--- src/rtl/sseg_scan_decoder.sv ---
// Reads back a multiplexed active-low 7-segment scan and recovers the four BCD
// digits, with frame, blank, illegal-pattern, anode-error and stall flags.
module sseg_scan_decoder #(
    parameter int SETTLE  = 2,
    parameter int TIMEOUT = 1024
) (
    input  logic        clk,
    input  logic        reset,
    input  logic [3:0]  an,
    input  logic [6:0]  sseg,
    output logic [15:0] digits,
    output logic [3:0]  blank,
    output logic [3:0]  seg_err,
    output logic        frame_valid,
    output logic        an_err,
    output logic        stalled
);

    localparam int TW = $clog2(TIMEOUT + 1);
    localparam logic [3:0]    SETTLE_C  = 4'(SETTLE);
    localparam logic [TW-1:0] TIMEOUT_C = TW'(TIMEOUT);

    logic [3:0]    an_r;
    logic [6:0]    sseg_r;
    logic [3:0]    settle_r;
    logic [TW-1:0] timer_r;
    logic [3:0]    seen_r;
    logic          done_r;

    logic          an_change_s;
    logic          sseg_change_s;
    logic          onehot_s;
    logic          multi_s;
    logic [1:0]    idx_s;
    logic          capture_s;
    logic [5:0]    dec_s;
    logic [3:0]    seen_next_s;
    logic [TW-1:0] timer_next_s;

    // Returns {blank, illegal, value} for an active-low segment pattern.
    function automatic logic [5:0] decode_seg(input logic [6:0] pat);
        logic [5:0] res;
        case (pat)
            7'h40:   res = {1'b0, 1'b0, 4'h0};
            7'h79:   res = {1'b0, 1'b0, 4'h1};
            7'h24:   res = {1'b0, 1'b0, 4'h2};
            7'h30:   res = {1'b0, 1'b0, 4'h3};
            7'h19:   res = {1'b0, 1'b0, 4'h4};
            7'h12:   res = {1'b0, 1'b0, 4'h5};
            7'h02:   res = {1'b0, 1'b0, 4'h6};
            7'h78:   res = {1'b0, 1'b0, 4'h7};
            7'h00:   res = {1'b0, 1'b0, 4'h8};
            7'h10:   res = {1'b0, 1'b0, 4'h9};
            7'h7F:   res = {1'b1, 1'b0, 4'hF};
            default: res = {1'b0, 1'b1, 4'hF};
        endcase
        return res;
    endfunction

    // The change terms compare the value being sampled with the stored one, so
    // counters clear on the same edge that loads a new an_r/sseg_r.
    assign an_change_s   = (an != an_r);
    assign sseg_change_s = (sseg != sseg_r);
    assign dec_s         = decode_seg(sseg_r);

    // Classify the sampled anode pattern.
    always_comb begin
        onehot_s = 1'b0;
        multi_s  = 1'b0;
        idx_s    = 2'd0;
        case (an_r)
            4'b1110: begin onehot_s = 1'b1; idx_s = 2'd0; end
            4'b1101: begin onehot_s = 1'b1; idx_s = 2'd1; end
            4'b1011: begin onehot_s = 1'b1; idx_s = 2'd2; end
            4'b0111: begin onehot_s = 1'b1; idx_s = 2'd3; end
            4'b1111: multi_s = 1'b0;
            default: multi_s = 1'b1;
        endcase
    end

    // Capture qualification, frame bookkeeping and stall-timer next value.
    always_comb begin
        capture_s   = (settle_r == SETTLE_C) && !done_r && onehot_s;
        seen_next_s = seen_r | (4'b0001 << idx_s);
        if (an_change_s) begin
            timer_next_s = {TW{1'b0}};
        end else if (timer_r != TIMEOUT_C) begin
            timer_next_s = timer_r + {{(TW-1){1'b0}}, 1'b1};
        end else begin
            timer_next_s = timer_r;
        end
    end

    // Input sampling, settle counter, stall timer and anode error flag.
    always_ff @(posedge clk or negedge reset) begin
        if (!reset) begin
            an_r     <= 4'hF;
            sseg_r   <= 7'h7F;
            settle_r <= 4'd0;
            timer_r  <= {TW{1'b0}};
            an_err   <= 1'b0;
            stalled  <= 1'b0;
        end else begin
            an_r    <= an;
            sseg_r  <= sseg;
            timer_r <= timer_next_s;
            stalled <= (timer_next_s == TIMEOUT_C);
            an_err  <= multi_s;
            if (an_change_s || sseg_change_s) begin
                settle_r <= 4'd0;
            end else if (settle_r != SETTLE_C) begin
                settle_r <= settle_r + 4'd1;
            end else begin
                settle_r <= settle_r;
            end
        end
    end

    // Digit capture and frame-complete pulse; a new anode dwell re-arms done.
    always_ff @(posedge clk or negedge reset) begin
        if (!reset) begin
            digits      <= 16'h0000;
            blank       <= 4'h0;
            seg_err     <= 4'h0;
            seen_r      <= 4'h0;
            done_r      <= 1'b0;
            frame_valid <= 1'b0;
        end else begin
            frame_valid <= 1'b0;
            if (capture_s) begin
                digits[idx_s*4 +: 4] <= dec_s[3:0];
                blank[idx_s]         <= dec_s[5];
                seg_err[idx_s]       <= dec_s[4];
                if (seen_next_s == 4'hF) begin
                    seen_r      <= 4'h0;
                    frame_valid <= 1'b1;
                end else begin
                    seen_r <= seen_next_s;
                end
            end else begin
                seen_r <= seen_r;
            end
            if (an_change_s) begin
                done_r <= 1'b0;
            end else if (capture_s) begin
                done_r <= 1'b1;
            end else begin
                done_r <= done_r;
            end
        end
    end

endmodule
--- config.mk ---
export PLATFORM = ihp-sg13g2
export DESIGN_NAME = sseg_scan_decoder
export DESIGN_NICKNAME = d
export VERILOG_FILES = /design/src/rtl/sseg_scan_decoder.sv
export SDC_FILE = /design/constraint.sdc
export NUM_CORES = 1
export LEC_CHECK = 0
export BUFFER_PORTS_ARGS = -buffer_cell sg13g2_buf_2
export CAP_MARGIN = 25
export CORE_MARGIN = 35
export CORE_UTILIZATION = 30
export CTS_CLUSTER_SIZE = 4
export DETAILED_ROUTE_END_ITERATION = 10
export HOLD_SLACK_MARGIN = 0.08
export PLACE_DENSITY = 0.45
export SLEW_MARGIN = 0
export SYNTH_ARGS = -nofsm -noshare
export SYNTH_HDL_FRONTEND = slang
export SYNTH_SLANG_ARGS = --single-unit
export TNS_END_PERCENT = 30
--- constraint.sdc ---
create_clock -name clk -period 1.35 [get_ports clk]
set_input_delay 0 -clock clk [delete_from_list [all_inputs] [get_ports clk]]
set_output_delay 0 -clock clk [all_outputs]
set_load 0.1 [all_outputs]
# Yosys cells after proc, flatten, opt, wreduce, memory -nomap -nowiden
# Index checks and enable logic that the tools add are counted.
dict set report totals {
  reg_bits 58
  latchBits 0
  mem_bits_rw 0
  rom_bits 0
  output_inout_bits 27
  word_cells 71
  mem_count 0
}
dict set report op_classes {
  addsub 3
  n_mul 0
  div 0
  order_cmp 2
  n_eq_ne 22
  shifts 3
  mux 18
  bitwise 1
  n_reduce_logical 10
}
# op count
set op_table {}
lappend op_table {{$pmux W6 S11} 1}
lappend op_table {{$neg A4 Y34} 1}
lappend op_table {{$shift A4 B34 Y16 const A} 1}
lappend op_table {{$shiftx A4 B34 Y16} 1}
lappend op_table {{$eq A7 B7 Y1 const B} 4}
lappend op_table {{$mux W11} 2}
lappend op_table {{$eq A7 B5 Y1 const B} 3}
lappend op_table {{$eq A4 B4 Y1 const B} 5}
lappend op_table {{$bwmux W16} 1}
lappend op_table {{$eq A7 B6 Y1 const B} 2}
lappend op_table {{$mux W4} 3}
lappend op_table {{$add A11 B1 Y11 const B} 1}
lappend op_table {{$eq A11 B11 Y1 const B} 1}
lappend op_table {{$ne A11 B11 Y1 const B} 1}
lappend op_table {{$bwmux W4} 2}
lappend op_table {{$eq A7 B2 Y1 const B} 1}
lappend op_table {{$logic_not A7 Y1} 1}
lappend op_table {{$mux W1} 7}
lappend op_table {{$ne A7 B7 Y1} 1}
lappend op_table {{$pmux W2 S3} 1}
lappend op_table {{$reduce_or A5 Y1} 1}
lappend op_table {{$add A4 B1 Y4 const B} 1}
lappend op_table {{$eq A4 B2 Y1 const B} 1}
lappend op_table {{$eq A4 B3 Y1 const B} 1}
lappend op_table {{other kinds (12)} 15}

# Longest topological paths before layout
# Gate-level depths: netlist of run 1.
dict set report depth {
  depth_word 7
  depth_mapped 6
}

# Worst setup path after synthesis of run 1
# No wires, ideal clock.
dict set report synth_path {
  path_kind {register -> register}
  startpoint {register sseg_r[0]}
  endpoint {register digits[5]}
  setup_time_ps 130
  arrival_ps 986
  required_ps 1220
  slack_ps 234
  path_stages_with_launch 7
  synth_period_minus_slack_ps 1116
  cell_sequence {dfrbpq_1 -> buf_16 -> nor3_2 -> a22oi_1 -> a21o_1 -> a221oi_1 -> a21oi_1}
}
dict set report synth_via {
  elab_chain_cells 4
  elab_cells_between_ends 14
}
# item line_no
set synth_rtl {}
lappend synth_rtl {{start, declared} 24} ;# logic [6:0] sseg_r;
lappend synth_rtl {{start signal, assigned} 105} ;# sseg_r <= sseg;
lappend synth_rtl {{$eq A7 B7 Y1, or another cell as far along} 43} ;# case (pat)
lappend synth_rtl {{$pmux W6 S11 *} 43}
lappend synth_rtl {{$shiftx A4 B34 Y16 *} 131} ;# digits[idx_s*4 +: 4] <= dec_s[3:0];
lappend synth_rtl {{$bwmux W16 *} 131}
lappend synth_rtl {{end signal, assigned by index} 131}
lappend synth_rtl {{end, declared} 11} ;# output logic [15:0] digits,
# Mark *: on every way between the ends. The rest lies on a longest branch, timed or not.
# A chain may end at the register's enable or synchronous reset.

# Worst setup path in the final report of run 1
dict set report layout_path {
  startpoint {register sseg_r[2]}
  endpoint {register digits[0]}
}
# The elaborated chain is that of the path after synthesis.

==> impl_metrics.csv, run 1 <==
group,metric,value,unit
outcome,status,"complete, but fails checks",
outcome,violations,"max-fanout violations",
route,first_iter_violations,41,
global_route,gr-total-overflow,0,
floorplan,die_y,199.4,um
placed_design,gp_congestion,0.5050,
worst_setup_path,cp.arrival,1410,ps
timing,fin_tns_setup,0,ps
placed_design,numPlacedInstances,318,
timing,maxSlewHeadroom,88.55,%
cts,clk_pin_slew_worst_paths,30,ps
yosys,yosysWarnings,1,
yosys,synthTopCellsByCount,"58 x dfrbpq_1, 40 x nor2_1, 20 x a21oi_1",
floorplan,fp-row-count,33,
cts,htree_levels,4,
floorplan,die_area,39750,um^2
worst_setup_path,critPathLaunchType,"flop",
pwr,power,0.003927,W
global_route,grt_pass1_vias,2184,
cts,numCtsBuffers,17,
route,vias,2014,
global_route,grt_max_degree,17,
cts,clk_latency,330,ps
placed_design,numPortBuffers,39,
timing,drv_fanout,1,
cts,cts_root_buffer,"buf_4",
route,vias_per_cell,5.689,
yosys,synthDominantCellAreaShare,56.58,%
timing,fmax,0.8211,GHz
global_route,antenna_found_initial,0,
placed_design,dpl.hpwl,7157,um
global_route,grt_pass1_wl,14410,um
min_path,min_path_type,"in2reg",
yosys,syn_area_per_cell,18.95,um^2
route,wl_per_cell,26.32,um
timing,slew_viol_final,0,
yosys,synth_seq_area_share,56.58,%
route,postRouteAntennaNets,0,
route,drc,0,
timing,rsz0062_at_grt,"no",
global_route,grt_usage,3.297,%
timing,finClkSkew,8.392,ps
cells_and_area,fin_cells,354,
worst_setup_path,crit_fanout,8,
yosys,synth_most_common_cell,"dfrbpq_1",
pwr,ir_worst_vdd,5.338,mV
yosys,synthesis.nets,278,
yosys,netlist_area,5022,um^2
cells_and_area,nets,363,
pwr,p_per_area,651.8,nW/um^2
floorplan,core-area,16110,um^2
timing,setup_viol,0,
floorplan,start_util,31.18,%
yosys,synth_top_area_cell,"dfrbpq_1",
cells_and_area,nFillCells,1034,
cells_and_area,num_antenna_cells,0,
worst_setup_path,crit_type,"reg2reg",
cts,cts_tree,"built",
timing,period_share,90.22,%
cts,cts_max_path_buffers,2,
worst_setup_path,worstSetupEndpointType,"flop",
yosys,synth.lib_cells_used.distinct,31,
yosys,synth_cells,265,
route,drt_first_pass_iters,4,
route,wl,9318,um
floorplan,ioPinCount,40,
floorplan,die_w,199.4,um
cells_and_area,final_layout_size_suffix_gt1_share,18.36,%
timing,tightest_slew,287.1,ps
cts,cts_sinks,58,
floorplan,n_tap_cell,0,
yosys,ys_ff_latch,58,
timing,min_period,1218,ps
job,drv_cap,0,
yosys,synth_area_leaders,"dfrbpq_1 57%, nor2_1 5.8%, xor2_1 4.9%, mux2_1 4.7%, a21oi_1 3.6%",
yosys,synthFlopType,"dfrbpq_1",
timing,final-hold-violation-count,0,
cells_and_area,synthToLayoutAreaGrowth,19.94,%
worst_setup_path,crit_required,1540,ps
pwr,power.leakage,659.1,nW
per-layer routing:
metal	up-vias	wire, um	track usage (%)
Metal3	10	4424	5.796
Metal2	889	4812	7.554
Metal4	0	81	0
Metal5	-	0	0
Metal1	1115	-	-
path summary, 6_finish.rpt:
check	slack, ps	from	endpoint	depth (start not counted)
setup / recovery	130	sseg_r[2]	digits[0]	5
hold / removal	160	an[3]	an_r[3]	3
setup reg to reg	130	sseg_r[2]	digits[0]	5
hold reg to reg	310	digits[2]	digits[2]	2
max in group asynchronous	640	reset	seg_err[3]	4
min in group asynchronous	280	reset	an_r[1]	2
power by group:
part | internal (W) | total (W) | switching (W)
combinational | 0.0000731 | 0.000158 | 0.0000846
sequential | 0.00233 | 0.00235 | 0.0000198
clock | 0.000903 | 0.00142 | 0.000514
total | 0.00331 | 0.00393 | 0.000618
state kept, by name (all words and copies together) (netlist names), 4 cells and up:
name and cells:
digits 16, timer_r 11, sseg_r 7, an_r 4, blank 4, seen_r 4, seg_err 4, settle_r 4
kinds of logic (layout without fill, tap and decap cells):
kind of cell	Yosys count	in the layout	share of synthesized area, %
AO/OA/AOI/OAI	40	40	7.872
multiplexers	13	13	4.697
XOR/XNOR	25	25	7.226
buffers and inverters	26	115	5.130
AND/OR/NAND/NOR	103	103	18.50
flip-flops	58	58	56.58
worst max-delay path, stage by stage (launching register included):
cell,delay [ps]
dfrbpq_1,280
nor2b_1,150
a22oi_1,120
or2_1,150
a221oi_1,280
a21oi_1,120
area by class of cell:
type	instances	area (um^2)	area share (%)
sequential	58	2841	47.17
clock inverter	6	32.66	0.5422
clock buffer	17	391.9	6.506
timing repair buffer	76	747.5	12.41
multi-input combinational	181	1923	31.93
inverter	16	87.09	1.446
metrics by stage:
step           cell area (um^2)  utilization [%]  hold slack (ps)  setup WS (ps)
4_1_cts                    6015            37.34            137.9          76.12
3_5_place_dp               5394            33.49            123.6          79.52
2_1_floorplan              5022                -            50.84          234.3
6_report                   6024            37.40            155.4          132.1
3_3_place_gp               5394            33.49            123.5          89.87
5_1_grt                    6024            37.40            125.7          24.56
repair_timing:
| item | in CTS | in global routing |
|---|---|---|
| setup buffers | 0 | 1 |
| gates resized for setup | 0 | 0 |
| endpoints found under the setup margin | 0 | 2 |
| hold buffers | 12 | 0 |
| endpoints found under the hold margin | 22 | 0 |
cell usage in the layout (no fill, tap or decap), types with 3 or more instances in the layout:
master          n
nand3_1         8
and2_1          8
xnor2_1         8
buf_8          16
mux2_1         13
nor4_1          4
nand2_1         8
buf_2          44
inv_1          22
or2_1           3
xor2_1         17
o21ai_1        10
dfrbpq_1       58
nor2b_1         6
nor2_1         40
dlygate4sd3_1  12
a22oi_1         5
a221oi_1        3
nand2b_1        6
nand4_1         4
and3_1          3
buf_1          19
a21oi_1        20
and4_1          6
No activity file was read; power rests on OpenSTA's default activity.
==> run 2, diff against run 1 <==
--- a/config.mk
+++ b/config.mk
@@ -7,12 +7,14 @@
 export LEC_CHECK = 0
 export BUFFER_PORTS_ARGS = -buffer_cell sg13g2_buf_2
 export CAP_MARGIN = 25
+export CELL_PAD_IN_SITES_DETAIL_PLACEMENT = 1
+export CELL_PAD_IN_SITES_GLOBAL_PLACEMENT = 1
 export CORE_MARGIN = 35
 export CORE_UTILIZATION = 30
 export CTS_CLUSTER_SIZE = 4
 export DETAILED_ROUTE_END_ITERATION = 10
 export HOLD_SLACK_MARGIN = 0.08
-export PLACE_DENSITY = 0.45
+export PLACE_DENSITY = 0.53
 export SLEW_MARGIN = 0
 export SYNTH_ARGS = -nofsm -noshare
 export SYNTH_HDL_FRONTEND = slang
==> impl_metrics.csv, run 2 (synthesis results as in run 1) <==
group,metric,value,unit
timing,tightest_slew,243.0,ps
pwr,intPower,0.003316,W
floorplan,die_area,39750,um^2
cells_and_area,final_core_util,37.95,%
cells_and_area,largest_reg_flops,16,
outcome,status,"complete, but fails checks",
cells_and_area,layout_commonest_cell,"dfrbpq_1",
floorplan,die_w,199.4,um
route,vias,2155,
timing,fmax,0.8001,GHz
cells_and_area,reg_top3,"digits: 16 flops, timer_r: 11 flops, sseg_r: 7 flops",
cells_and_area,nets,372,
placed_design,gp_congestion,0.5057,
placed_design,numPortBuffers,39,
route,first_iter_violations,81,
pwr,pwr-share-seq,59.8,%
timing,slew_viol_final,0,
global_route,antenna_found_initial,0,
route,wl,10030,um
floorplan,start_util,31.18,%
timing,period_share,92.59,%
timing,fin_tns_setup,0,ps
floorplan,core-area,16110,um^2
pwr,power_switching,0.0006183,W
cells_and_area,final_cell_mix,"58 x dfrbpq_1, 43 x buf_2, 40 x nor2_1, 28 x buf_1, 22 x inv_1",
route,drc,0,
pwr,swShare,15.71,%
worst_setup_path,max_stage_delay,240,ps
worst_setup_path,worstSetupEndpointType,"flop",
route,dr_wl_metal3,4564,um
cells_and_area,synthToLayoutAreaGrowth,21.71,%
global_route,grt_usage,3.490,%
timing,setup_viol,0,
cts,cts_resized,0,
placed_design,post_dp_cell_area,5469,um^2
timing,drv_fanout,1,
worst_setup_path,critPathLaunchType,"flop",
global_route,gr-total-overflow,0,
pwr,clkPwrFrac,35.9,%
cells_and_area,final_layout_size_suffix_gt1_share,17.91,%
timing,fin_ws,100.1,ps
placed_design,dpl.hpwl,7657,um
route,wl_per_cell,27.64,um
route,routed.top_layer,"Metal4",
worst_setup_path,critPathSlowestCell,"dfrbpq_1",
timing,rsz0062_at_grt,"no",
route,drt_first_pass_iters,4,
timing,min_period,1250,ps
timing,final-hold-violation-count,0,
cts,clk_latency,330,ps
route,vias_per_cell,5.937,
min_path,min_path_type,"in2reg",
pwr,p_per_area,643.7,nW/um^2
worst_setup_path,crit_required,1540,ps
worst_setup_path,crit_fanout,8,
cts,cts_sinks,58,
floorplan,fp-row-count,33,
outcome,violations,"max-fanout violations",
floorplan,ioPinCount,40,
route,wl_metal4,67,um
route,drt-metal2-wl,5400,um
global_route,grt_pass1_wl,15290,um
pwr,power.leakage,631.2,nW
floorplan,die_y,199.4,um
job,drv_cap,0,
worst_setup_path,crit_type,"reg2reg",
timing,maxSlewHeadroom,90.31,%
global_route,grt_pass1_vias,2294,
cells_and_area,top_register,"digits",
pwr,ir_worst_vdd,4.635,mV
route,postRouteAntennaNets,0,
cts,htree_levels,4,
worst_setup_path,worstPathCellList,"nor3_2 -> buf_2 -> a22oi_1 -> a21o_1 -> a221oi_1 -> buf_1 -> a21oi_1",
timing,finClkSkew,5.008,ps
cts,numCtsBuffers,17,
cells_and_area,nFillCells,1110,
pwr,combPwrFrac,4.3,%
cts,cts_root_buffer,"buf_4",
global_route,grt_max_degree,17,
placed_design,pre_cts_ws,57.56,ps
cells_and_area,final_area,6113,um^2
cts,cts_tree,"built",
cts,cts_max_path_buffers,2,
floorplan,n_tap_cell,0,
cells_and_area,num_antenna_cells,0,
worst_setup_path,cp.arrival,1440,ps
cts,clk_pin_slew_worst_paths,30,ps
run 2: repair_timing:
action / CTS / global route
setup buffers: 0 / 3
hold buffers: 12 / 0
endpoints found under the hold margin: 27 / 0
setup endpoints to repair: 0 / 5
run 2: final timing paths:
check	slack, ps	cells past startpoint	end	from
max in group asynchronous	620	4	seg_err[1]	reset
worst min register to register	300	2	digits[8]	digits[8]
worst max-delay path	100	7	digits[9]	sseg_r[3]
worst max register to register	100	7	digits[9]	sseg_r[3]
worst min-delay path	150	3	an_r[0]	an[0]
min in group asynchronous	250	2	an_r[0]	reset
run 2: power by group through the flow:
stage	combinational, W	clock [W]	sequential, W
floorplan	0.0000883	0	0.00237
global placement	0.000149	0	0.00237
detailed placement	0.000148	0	0.00237
CTS	0.000170	0.00145	0.00235
global route	0.000186	0.00154	0.00235
finish	0.000169	0.00141	0.00235
run 2: per-stage QoR:
stage                     cells  total power (W)  hold WS, ps
after floorplan             265         0.002462        50.84
after global placement      325         0.002523        122.5
after detailed placement    325         0.002523        123.7
after CTS                   360         0.003973        133.4
after global routing        363         0.004075        127.5
final                       363         0.003935        149.8
run 2: layout make-up:
type,count,area (um^2),share of cell area [%]
clock buffer,17,391.9,6.411
timing repair buffer,85,836.4,13.68
clock inverter,6,32.66,0.5343
sequential,58,2841,46.48
inverter,16,87.09,1.425
multi-input combinational,181,1923,31.46
run 2: layer usage:
layer	global-route usage [%]	vias to the layer above
Metal1	-	1142
Metal2	8.372	999
Metal3	5.840	14
Metal4	0	0
Metal5	0	-
run 2: worst max-delay path: cells and delay by family, from the launching register on:
kind                   cells  cell delay, ps
and+or+nand+nor            1             150
AOI/OAI and AO/OA          4             450
buffers and inverters      2             270
DFF                        1             240
==> run 3, diff against run 2 <==
--- a/config.mk
+++ b/config.mk
@@ -5,6 +5,7 @@
 export SDC_FILE = /design/constraint.sdc
 export NUM_CORES = 1
 export LEC_CHECK = 0
+export ABC_AREA = 1
 export BUFFER_PORTS_ARGS = -buffer_cell sg13g2_buf_2
 export CAP_MARGIN = 25
 export CELL_PAD_IN_SITES_DETAIL_PLACEMENT = 1
@@ -14,7 +15,7 @@
 export CTS_CLUSTER_SIZE = 4
 export DETAILED_ROUTE_END_ITERATION = 10
 export HOLD_SLACK_MARGIN = 0.08
-export PLACE_DENSITY = 0.53
+export PLACE_DENSITY_LB_ADDON = 0.25
 export SLEW_MARGIN = 0
 export SYNTH_ARGS = -nofsm -noshare
 export SYNTH_HDL_FRONTEND = slang
==> impl_metrics.csv, run 3 <==
group,metric,value,unit
outcome,status,"complete, but fails checks",
outcome,violations,"max-fanout violations",
cts,cts_root_buffer,"buf_4",
yosys,yosys.area_share.simple,26.97,%
cells_and_area,synthToLayoutAreaGrowth,28.70,%
route,vias,2254,
worst_setup_path,crit_fanout,4,
yosys,synth_top_area_cell,"dfrbpq_1",
placed_design,post_dp_cell_area,5527,um^2
pwr,ir_worst_vdd,6.419,mV
job,drv_cap,0,
route,drc,0,
yosys,synth_xor_area_share,4.121,%
yosys,synthMuxAreaShare,0,%
placed_design,pre_cts_ws,-8.438,ps
cts,htree_levels,4,
yosys,synth_comb_area_leader,"simple AND/OR/NAND/NOR gates",
floorplan,ioPinCount,40,
cells_and_area,final_cell_mix,"74 x nand2_1, 56 x inv_1, 48 x dfrbpq_1, 44 x buf_2, 28 x buf_1",
global_route,grt_pass1_vias,2490,
yosys,synth-compound-area-share,4.561,%
worst_setup_path,crit_type,"reg2reg",
floorplan,fp-row-count,33,
global_route,grt_usage,3.560,%
placed_design,gp_congestion,0.4914,
floorplan,die_y,198.2,um
timing,finClkSkew,4.194,ps
yosys,synthTopCellsByCount,"75 x nand2_1, 58 x dfrbpq_1, 50 x inv_1",
yosys,synth_most_common_cell,"nand2_1",
cells_and_area,layout_commonest_cell,"nand2_1",
pwr,p_per_area,619.2,nW/um^2
floorplan,die_w,198.2,um
yosys,synth_area_leaders,"dfrbpq_1 58%, nand2_1 11%, inv_1 5.5%, nor2_1 3.8%, nand3_1 3.5%",
route,first_iter_violations,50,
route,wl_per_cell,24.03,um
route,postRouteAntennaNets,0,
cts,clk_pin_slew_worst_paths,30,ps
min_path,min_path_type,"in2reg",
yosys,synthFlopType,"dfrbpq_1",
cells_and_area,largest_reg_flops,16,
cells_and_area,top_register,"digits",
timing,min_period,1252,ps
cts,cts_tree,"built",
global_route,grt_pass1_wl,15890,um
cts,numCtsBuffers,17,
global_route,gr-total-overflow,0,
worst_setup_path,cp.arrival,1460,ps
yosys,synth_cells,314,
timing,drv_fanout,1,
worst_setup_path,r2r_slack,100,ps
yosys,ys_ff_latch,58,
placed_design,dpl.hpwl,8002,um
worst_setup_path,worstSetupEndpointType,"flop",
yosys,synth_seq_area_share,57.62,%
route,vias_per_cell,5.291,
floorplan,core-area,15990,um^2
floorplan,start_util,30.85,%
cells_and_area,final_layout_size_suffix_gt1_share,23.24,%
timing,final-hold-violation-count,0,
global_route,grt_max_degree,17,
placed_design,numPortBuffers,39,
floorplan,n_tap_cell,0,
timing,period_share,92.73,%
yosys,synthesis.nets,327,
timing,setup_viol,0,
yosys,synth.lib_cells_used.distinct,25,
timing,slew_viol_final,0,
cts,cts_sinks,58,
cells_and_area,reg_top3,"digits: 16 flops, timer_r: 11 flops, sseg_r: 7 flops",
timing,rsz0062_at_grt,"yes",
cells_and_area,nets,435,
route,drt_first_pass_iters,4,
timing,hold_slack,153.6,ps
global_route,antenna_found_initial,0,
cts,clk_latency,330,ps
yosys,netlist_area,4932,um^2
timing,tightest_slew,228.9,ps
worst_setup_path,crit_required,1560,ps
yosys,yosysWarnings,1,
floorplan,die_area,39290,um^2
timing,fmax,0.7988,GHz
timing,maxSlewHeadroom,90.87,%
cells_and_area,num_antenna_cells,0,
timing,fin_ws,98.15,ps
yosys,syn_area_per_cell,15.71,um^2
route,wl,10240,um
cts,cts_max_path_buffers,2,
cells_and_area,final_area,6347,um^2
yosys,synthDominantCellAreaShare,57.62,%
pwr,power.leakage,598.9,nW
worst_setup_path,critPathLaunchType,"flop",
==> run 3: cell types whose count changed in the layout (fill, tap and decap cells not counted), sizes merged, moves of 6 or more <==
| cell | delta |
|---|---|
| nand3 | +11 |
| and4 | -6 |
| nand2 | +69 |
| nor2 | -11 |
| buf | +6 |
| inv | +38 |
| mux2 | -13 |
| xor2 | -10 |
| and2 | -7 |
==> run 3: cells by family after synthesis <==
kind of cell	count (synthesis)
simple gates	162
compound gates	24
xor+xnor	14
buf+inv	56
flops	58
==> run 3: worst paths after layout <==
kind                            start         end  cells past startpoint
hold reg to reg            digits[10]  digits[10]                      2
max in group asynchronous       reset  digits[14]                      4
min in group asynchronous       reset  timer_r[7]                      2
setup reg to reg           timer_r[2]     stalled                     10
hold / removal                sseg[5]   sseg_r[5]                      3
setup / recovery           timer_r[2]     stalled                     10
==> run 3: cell type report <==
class	count	area, um^2
Clock buffer	17	391.9
Clock inverter	6	32.66
Fill cell	1152	9640
Inverter	54	315.7
Multi-Input combinational cell	200	1811
Sequential cell	58	2859
Timing Repair Buffer	91	936.2
==> run 3: metrics by stage <==
stage / cells / total power (W) / TNS (ps) / utilization, %
after floorplan: 314 / 0.002425 / 0 / -
after global placement: 378 / 0.002491 / 0 / 34.57
after detailed placement: 378 / 0.002494 / -8.438 / 34.57
after CTS: 413 / 0.003953 / 0 / 38.45
after global routing: 426 / 0.004059 / -130.8 / 39.70
final: 426 / 0.003930 / 0 / 39.70
==> run 3: critical path: stages (launching register included) <==
cell and delay, ps:
dfrbpq_1 210, nand3_1 150, nor2b_2 90, nand4_1 130
buf_1 120, nor3_2 90, nand2_1 80, nand2_1 40
nor2b_1 110, nand2_1 60, nor2b_1 50
==> run 3: power breakdown <==
group          total [W]  switching (W)  internal (W)
registers        0.00235      0.0000155       0.00234
clock network    0.00142       0.000518      0.000903
logic           0.000154      0.0000854     0.0000688
total            0.00393       0.000619       0.00331
==> run 3: per-layer routing <==
layer	track usage (%)	vias to the layer above	wire, um
Metal5	0	-	0
Metal4	0	0	10
Metal3	6.073	4	4748
Metal2	8.391	998	5479
Metal1	-	1252	-
==> run 3: what timing repair did <==
item	in CTS	in global routing
setup buffers	0	13
hold buffers	12	0
hold endpoints to repair	19	0
endpoints found under the setup margin	0	32
resized for setup	0	23
